**config.mk**
```make
export PLATFORM = ihp-sg13g2
export DESIGN_NAME = uart_rx_ctrl_flat
export DESIGN_NICKNAME = d
export VERILOG_FILES = /design/src/rtl/uart_rx_ctrl_if.sv /design/src/rtl/uart_rx_ctrl.sv /design/src/flat_wrapper.sv
export SDC_FILE = /design/constraint.sdc
export NUM_CORES = 1
export LEC_CHECK = 0
export BUFFER_PORTS_ARGS = -buffer_cell sg13g2_buf_4
export CAP_MARGIN = 20
export CORE_MARGIN = 22
export CORE_UTILIZATION = 50
export DETAILED_ROUTE_END_ITERATION = 6
export PLACE_DENSITY = 0.71
export SETUP_SLACK_MARGIN = 0.02
export SYNTH_ARGS = -nofsm -noshare
export SYNTH_HDL_FRONTEND = slang
export SYNTH_SLANG_ARGS = --single-unit
export TNS_END_PERCENT = 100
```
**constraint.sdc**
```tcl
create_clock -name clk -period 2.6 [get_ports clk]
set_input_delay 0.13 -clock clk [delete_from_list [all_inputs] [get_ports clk]]
set_output_delay 0.13 -clock clk [all_outputs]
set_load 0.01 [all_outputs]
```
**src/rtl/uart_rx_ctrl_if.sv**
```systemverilog
// CPU-side register bus of the UART receive controller.
// Strobes and rdy_ are active-low; rd_data is zero outside the completion cycle.
interface uart_rx_ctrl_if;
  logic        cs_;
  logic        as_;
  logic        rw;
  logic [1:0]  addr;
  logic [31:0] wr_data;
  logic [31:0] rd_data;
  logic        rdy_;

  modport master (
    output cs_, as_, rw, addr, wr_data,
    input  rd_data, rdy_
  );

  modport slave (
    input  cs_, as_, rw, addr, wr_data,
    output rd_data, rdy_
  );
endinterface

```
**src/rtl/uart_rx_ctrl.sv**
```systemverilog
// UART receive controller: buffers received bytes in a FIFO and exposes
// STATUS/DATA/CTRL/TIMEOUT registers with overrun, idle-timeout and interrupt.
module uart_rx_ctrl #(
  parameter int          FIFO_DEPTH      = 8,
  parameter logic [15:0] TIMEOUT_DEFAULT = 16'd1000
) (
  input  logic         clk,
  input  logic         reset,
  input  logic         rx_end,
  input  logic [7:0]   rx_data,
  input  logic         rx_busy,
  uart_rx_ctrl_if.slave bus,
  output logic         irq
);
  localparam int AW = $clog2(FIFO_DEPTH);
  localparam int CW = AW + 1;
  localparam logic [CW-1:0] DEPTH_C = CW'(FIFO_DEPTH);

  logic [7:0]    mem [FIFO_DEPTH];
  logic [AW-1:0] wr_ptr;
  logic [AW-1:0] rd_ptr;
  logic [CW-1:0] count;
  logic          overrun;
  logic          timeout;
  logic          ie_data;
  logic          ie_overrun;
  logic          ie_timeout;
  logic          rx_en;
  logic [15:0]   tmo_reload;
  logic [15:0]   tmo_cnt;

  logic          access;
  logic          rd_acc;
  logic          wr_acc;
  logic          not_empty;
  logic          full;
  logic          pop;
  logic          flush;
  logic          push_req;
  logic          push_ok;
  logic          ovr_set;
  logic          ovr_clr;
  logic          tmo_clr;
  logic          tmo_load;
  logic          tmo_hit;
  logic [31:0]   status_w;
  logic [31:0]   rd_mux;
  logic          unused_wr;

  assign unused_wr = ^bus.wr_data[31:16];

  assign access    = !bus.cs_ && !bus.as_;
  assign rd_acc    = access && bus.rw;
  assign wr_acc    = access && !bus.rw;
  assign not_empty = (count != '0);
  assign full      = (count == DEPTH_C);

  assign pop      = rd_acc && (bus.addr == 2'd1) && not_empty;
  assign flush    = wr_acc && (bus.addr == 2'd2) && bus.wr_data[3];
  assign ovr_clr  = wr_acc && (bus.addr == 2'd0) && bus.wr_data[2];
  assign tmo_clr  = wr_acc && (bus.addr == 2'd0) && bus.wr_data[3];
  assign push_req = rx_end && rx_en;

  // A full FIFO still accepts a byte when the same cycle frees a slot;
  // flush discards the incoming byte outright.
  assign push_ok = push_req && !flush && (!full || pop);
  assign ovr_set = push_req && !flush && full && !pop;

  assign tmo_load = push_req || pop || flush || rx_busy || !not_empty;
  assign tmo_hit  = !tmo_load && (tmo_cnt == 16'd1);

  always_comb begin
    status_w       = '0;
    status_w[12:8] = 5'(count);
    status_w[4:0]  = {rx_busy, timeout, overrun, full, not_empty};
  end

  always_comb begin
    rd_mux = '0;
    unique case (bus.addr)
      2'd0: rd_mux = status_w;
      2'd1: rd_mux = not_empty ? {24'h0, mem[rd_ptr]} : 32'h0;
      2'd2: rd_mux = {27'h0, rx_en, 1'b0, ie_timeout, ie_overrun, ie_data};
      2'd3: rd_mux = {16'h0, tmo_reload};
    endcase
  end

  // FIFO storage: data only, no reset
  always_ff @(posedge clk) begin
    if (push_ok) mem[wr_ptr] <= rx_data;
  end

  always_ff @(posedge clk or negedge reset) begin
    if (!reset) begin
      wr_ptr     <= '0;
      rd_ptr     <= '0;
      count      <= '0;
      overrun    <= 1'b0;
      timeout    <= 1'b0;
      ie_data    <= 1'b1;
      ie_overrun <= 1'b0;
      ie_timeout <= 1'b0;
      rx_en      <= 1'b1;
      tmo_reload <= TIMEOUT_DEFAULT;
      tmo_cnt    <= TIMEOUT_DEFAULT;
    end else begin
      if (flush) begin
        wr_ptr <= '0;
        rd_ptr <= '0;
        count  <= '0;
      end else begin
        if (push_ok) wr_ptr <= wr_ptr + 1'b1;
        if (pop)     rd_ptr <= rd_ptr + 1'b1;
        count <= count + CW'(push_ok) - CW'(pop);
      end

      if (ovr_set)      overrun <= 1'b1;
      else if (ovr_clr) overrun <= 1'b0;
      if (tmo_hit)      timeout <= 1'b1;
      else if (tmo_clr) timeout <= 1'b0;

      if (wr_acc && (bus.addr == 2'd2)) begin
        ie_data    <= bus.wr_data[0];
        ie_overrun <= bus.wr_data[1];
        ie_timeout <= bus.wr_data[2];
        rx_en      <= bus.wr_data[4];
      end
      if (wr_acc && (bus.addr == 2'd3)) tmo_reload <= bus.wr_data[15:0];

      // Counter parks at zero after firing, so the flag sets once per idle period
      if (tmo_load)            tmo_cnt <= tmo_reload;
      else if (tmo_cnt != '0)  tmo_cnt <= tmo_cnt - 16'd1;
    end
  end

  // Completion stage: one-cycle rdy_ strobe with read data captured pre-update
  always_ff @(posedge clk or negedge reset) begin
    if (!reset) begin
      bus.rdy_    <= 1'b1;
      bus.rd_data <= '0;
      irq         <= 1'b0;
    end else begin
      bus.rdy_    <= !access;
      bus.rd_data <= rd_acc ? rd_mux : 32'h0;
      irq         <= (ie_data && not_empty) || (ie_overrun && overrun) ||
                     (ie_timeout && timeout);
    end
  end
endmodule

```
**src/flat_wrapper.sv**
```systemverilog
// flat-port wrapper written by rule: the top's interface ports become plain ports
module uart_rx_ctrl_flat 
#(
  parameter int          FIFO_DEPTH      = 8,
  parameter logic [15:0] TIMEOUT_DEFAULT = 16'd1000
)
  (clk, reset, rx_end, rx_data, rx_busy, irq, bus_cs_, bus_as_, bus_rw, bus_addr, bus_wr_data, bus_rd_data, bus_rdy_);
  uart_rx_ctrl_if bus_i ();
  input  logic clk;
  input  logic reset;
  input  logic rx_end;
  input  logic [7:0] rx_data;
  input  logic rx_busy;
  output logic irq;
  input wire logic [$bits(bus_i.cs_)-1:0] bus_cs_;
  input wire logic [$bits(bus_i.as_)-1:0] bus_as_;
  input wire logic [$bits(bus_i.rw)-1:0] bus_rw;
  input wire logic [$bits(bus_i.addr)-1:0] bus_addr;
  input wire logic [$bits(bus_i.wr_data)-1:0] bus_wr_data;
  output wire logic [$bits(bus_i.rd_data)-1:0] bus_rd_data;
  output wire logic [$bits(bus_i.rdy_)-1:0] bus_rdy_;
  assign bus_i.cs_ = bus_cs_;
  assign bus_i.as_ = bus_as_;
  assign bus_i.rw = bus_rw;
  assign bus_i.addr = bus_addr;
  assign bus_i.wr_data = bus_wr_data;
  assign bus_rd_data = bus_i.rd_data;
  assign bus_rdy_ = bus_i.rdy_;
  uart_rx_ctrl #(.FIFO_DEPTH(FIFO_DEPTH), .TIMEOUT_DEFAULT(TIMEOUT_DEFAULT)) u_core (.clk(clk), .reset(reset), .rx_end(rx_end), .rx_data(rx_data), .rx_busy(rx_busy), .bus(bus_i), .irq(irq));
endmodule
```
==> run_results.csv <==
group,metric,value,unit
sta,whs,0.04589,ns
final_layout,fin_nets,756,
floorplan,rows,39,
place,place_hpwl,14.31,mm
sta,fmax,633.4,MHz
yosys,yosys_register_bits,130,
pwr,pwr-share-clk,32.2,%
drt,vias,4283,
clock_tree,cts_setup_buffers,0,
floorplan,ios,83,
clock_tree,cts-root-buf,"buf_8",
pwr,switching_share,19.84,%
final_layout,multi_input_area,4297,sq um
yosys,synthCells,522,
sta,period_needed,1.579,ns
final_layout,nFillCells,1000,
setup_path,cp-start-kind,"register",
min_path,min_from,"bus_as_",
run_status,violations,"fanout limit",
sta,relSlewSlack,82.21,%
clock_tree,clk_pin_slew,0.02,ns
floorplan,dieArea,37580,sq um
global_route,grt_pass1_vias,4608,
sta,fin_skew,0.005544,ns
pwr,p_int,0.006346,W
floorplan,die_w,193.9,um
pwr,combPwrFrac,16.6,%
clock_tree,clock-sinks,130,
global_route,grt.overflow.total,0,
drt,drcViolationCount,0,
setup_path,criticalPathCategory,"reg -> reg",
global_route,grt_pass1_wl,31.06,mm
sta,period_share,60.72,%
setup_path,worst_path_largest_cell_delay,0.29,ns
drt,postRouteAntennaNets,0,
clock_tree,cts_tree,"built",
yosys,yosysWarnings,1,
run_status,status,"finished with violations",
sta,drv_slew,0,
place,place_congestion,0.5178,
final_layout,syn2layout_area_growth,26.81,%
final_layout,regArea,6369,sq um
pwr,power_leakage,615.2,nW
setup_path,end_kind,"register",
setup_path,arrival,1.82,ns
setup_path,r2r_start,"u_core.count[1]",
global_route,grtUsageTotal,7.377,%
drt,wl_metal2,10.75,mm
pwr,netSwitchingPower,0.001570,W
place,port_buffers,50,
setup_path,critPathSlowestCell,"buf_1",
sta,setup_tns,0,ns
drt,drt_iter0_markers,263,
setup_path,rrSetupSlack,1.02,ns
setup_path,crit_fanout,8,
min_path,hold_path_end,"u_core.bus.rdy_",
yosys,synth-seq-area-share,56.72,%
setup_path,critPathRequiredTime,2.84,ns
drt,wl_metal4,265,um
final_layout,layout-drive-gt1-share,14.57,%
sta,rsz0062_at_grt,"no",
pwr,p_seq_share,51.2,%
sta,worstMarginPinSlew,0.4462,ns
pwr,p_per_area,556.0,nW/um^2
final_layout,antenna_cells,0,
sta,finalSetupViolCount,0,
setup_path,reg2reg_depth,6,
sta,hold_violations,0,
sta,drv_fanout,1,
clock_tree,cts_resized,0,
drt,metal3_length,9.093,mm
drt,wl_per_cell,28.44,um
yosys,synth.distinct_cells,33,
global_route,antenna_found_initial,0,
floorplan,die_y,193.9,um
drt,drt_pass1_iterations,4,
job,drv_cap,0,
clock_tree,cts_max_level,5,
clock_tree,cts_max_path_buffers,3,
yosys,synth-main-ff-cell,"dfrbpq_1",
setup_path,path_cells,"nor3_1, and2_1, a221oi_1, nand2_1, buf_1, mux2_1",
clock_tree,numCtsBuffers,49,
clock_tree,clk_latency,0.37,ns
min_path,hold_depth,3,
floorplan,design.core.area,22080,sq um
setup_path,worst_r2r_endpoint,"u_core.mem[1][5]",
global_route,grt_max_degree,17,
clock_tree,postCtsHoldBufs,25,
yosys,syn-mean-instance-area,21.51,sq um
drt,wl,20.10,mm
min_path,hold_class,"in -> reg",
pwr,worst_ir_drop_vdd,7455,uV
drt,vias_per_cell,6.058,
yosys,mappedNetlistArea,11230,sq um
floorplan,tapCellCount,0,
floorplan,start_util,50.85,%
per-layer routing:
metal	vias to the layer above	GRT usage (%)	share of wire (%)
Metal3	40	11.93	45
Metal2	2012	18.30	53
Metal5	-	0	0
Metal4	0	0	1.3
Metal1	2231	-	-
cells in the final DEF (no fill, tap or decap), types with 13 or more instances in the layout:
cell type	n
tiehi	64
dfrbpq_1	130
buf_1	38
dlygate4sd3_1	25
inv_1	13
buf_16	16
buf_8	33
tielo	16
mux2_1	93
nor2_1	25
nand2_1	43
o21ai_1	30
buf_4	50
mux4_1	16
registers in the layout, indices dropped and copies added, names as in the netlist:
name / count
u_core.bus.rd_data: 16
u_core.bus.rdy_: 1
u_core.count: 4
u_core.ie_data: 1
u_core.ie_overrun: 1
u_core.ie_timeout: 1
u_core.irq: 1
u_core.mem: 64
u_core.overrun: 1
u_core.rd_ptr: 3
u_core.rx_en: 1
u_core.timeout: 1
u_core.tmo_cnt: 16
u_core.tmo_reload: 16
u_core.wr_ptr: 3
logic make-up (layout without fill, tap and decap cells):
group | count (synthesis) | in the layout | synth area share, %
simple gates | 139 | 139 | 10.83
flops | 130 | 130 | 56.72
mux | 109 | 109 | 20.46
buf+inv | 69 | 176 | 4.881
compound gates | 61 | 61 | 5.427
xor+xnor | 12 | 12 | 1.551
other cells | 2 | 80 | 0.1293
how the worst max path moves through the flow:
stage | end | from | slack, ns | depth (start not counted)
floorplan | u_core.bus.rd_data[1] | u_core.rd_ptr[2] | 1.34 | 5
global placement | u_core.tmo_cnt[13] | bus_cs_ | 0.91 | 10
detailed placement | u_core.tmo_cnt[13] | bus_cs_ | 0.87 | 10
CTS | u_core.mem[2][2] | u_core.count[1] | 0.99 | 6
global route | u_core.mem[2][2] | u_core.count[1] | 0.91 | 6
finish | u_core.mem[1][5] | u_core.count[1] | 1.02 | 6
power groups by stage:
stage / combinational (W) / sequential (W) / clock (W)
floorplan: 0.00108 / 0.00393 / 0
global placement: 0.00125 / 0.00405 / 0
detailed placement: 0.00128 / 0.00408 / 0
CTS: 0.00132 / 0.00406 / 0.00257
global route: 0.00143 / 0.00412 / 0.00267
finish: 0.00131 / 0.00406 / 0.00255
synthesized netlist by cell type (2+ instances only):
| library cell | instances | area (sq um) |
|---|---|---|
| nor4_1 | 4 | 43.55 |
| mux2_1 | 93 | 1687 |
| inv_1 | 11 | 59.88 |
| a221oi_1 | 3 | 43.55 |
| xnor2_1 | 7 | 101.6 |
| nand2b_1 | 6 | 54.43 |
| buf_4 | 6 | 87.09 |
| buf_2 | 13 | 117.9 |
| a21oi_1 | 12 | 108.9 |
| a22oi_1 | 10 | 108.5 |
| nand2_1 | 43 | 312.1 |
| nor3_1 | 9 | 81.65 |
| xor2_1 | 5 | 72.58 |
| or2_1 | 4 | 36.29 |
| mux4_1 | 16 | 609.6 |
| a21o_1 | 6 | 76.20 |
| buf_1 | 38 | 275.8 |
| o21ai_1 | 30 | 272.2 |
| nand4_1 | 10 | 108.9 |
| nand3_1 | 11 | 99.79 |
| dfrbpq_1 | 130 | 6369 |
| and3_1 | 5 | 63.50 |
| nor2_1 | 25 | 181.4 |
| nand3b_1 | 2 | 25.40 |
| and2_1 | 8 | 72.58 |
| nor2b_1 | 8 | 72.58 |
through the flow:
stage	area, sq um	setup slack, ns	total power (W)	util, %	instances
2_1_floorplan	11790	1.335	0.005010	-	600
3_5_place_dp	12310	0.8744	0.005359	55.78	631
6_report	14240	1.021	0.007917	64.49	707
5_1_grt	14240	0.9145	0.008224	64.49	707
4_1_cts	14240	0.9897	0.007952	64.49	707
3_3_place_gp	12310	0.9082	0.005297	55.78	631
critical path, delay by kind of cell (launching register included):
family	cells	cell delay [ns]
AND/OR/NAND/NOR	3	0.53
multiplexers	1	0.23
flip-flops	1	0.24
buffers and inverters	1	0.29
AO/OA/AOI/OAI	1	0.17
cell type report:
cell class / instances / area share [%]
timing repair buffer: 113 / 9.902
inverter: 12 / 0.4715
clock inverter: 2 / 0.07646
clock buffer: 49 / 10.56
tie: 80 / 4.078
multi-input combinational: 321 / 30.18
sequential: 130 / 44.73
Note: power is estimated with default switching activity, not from simulation.
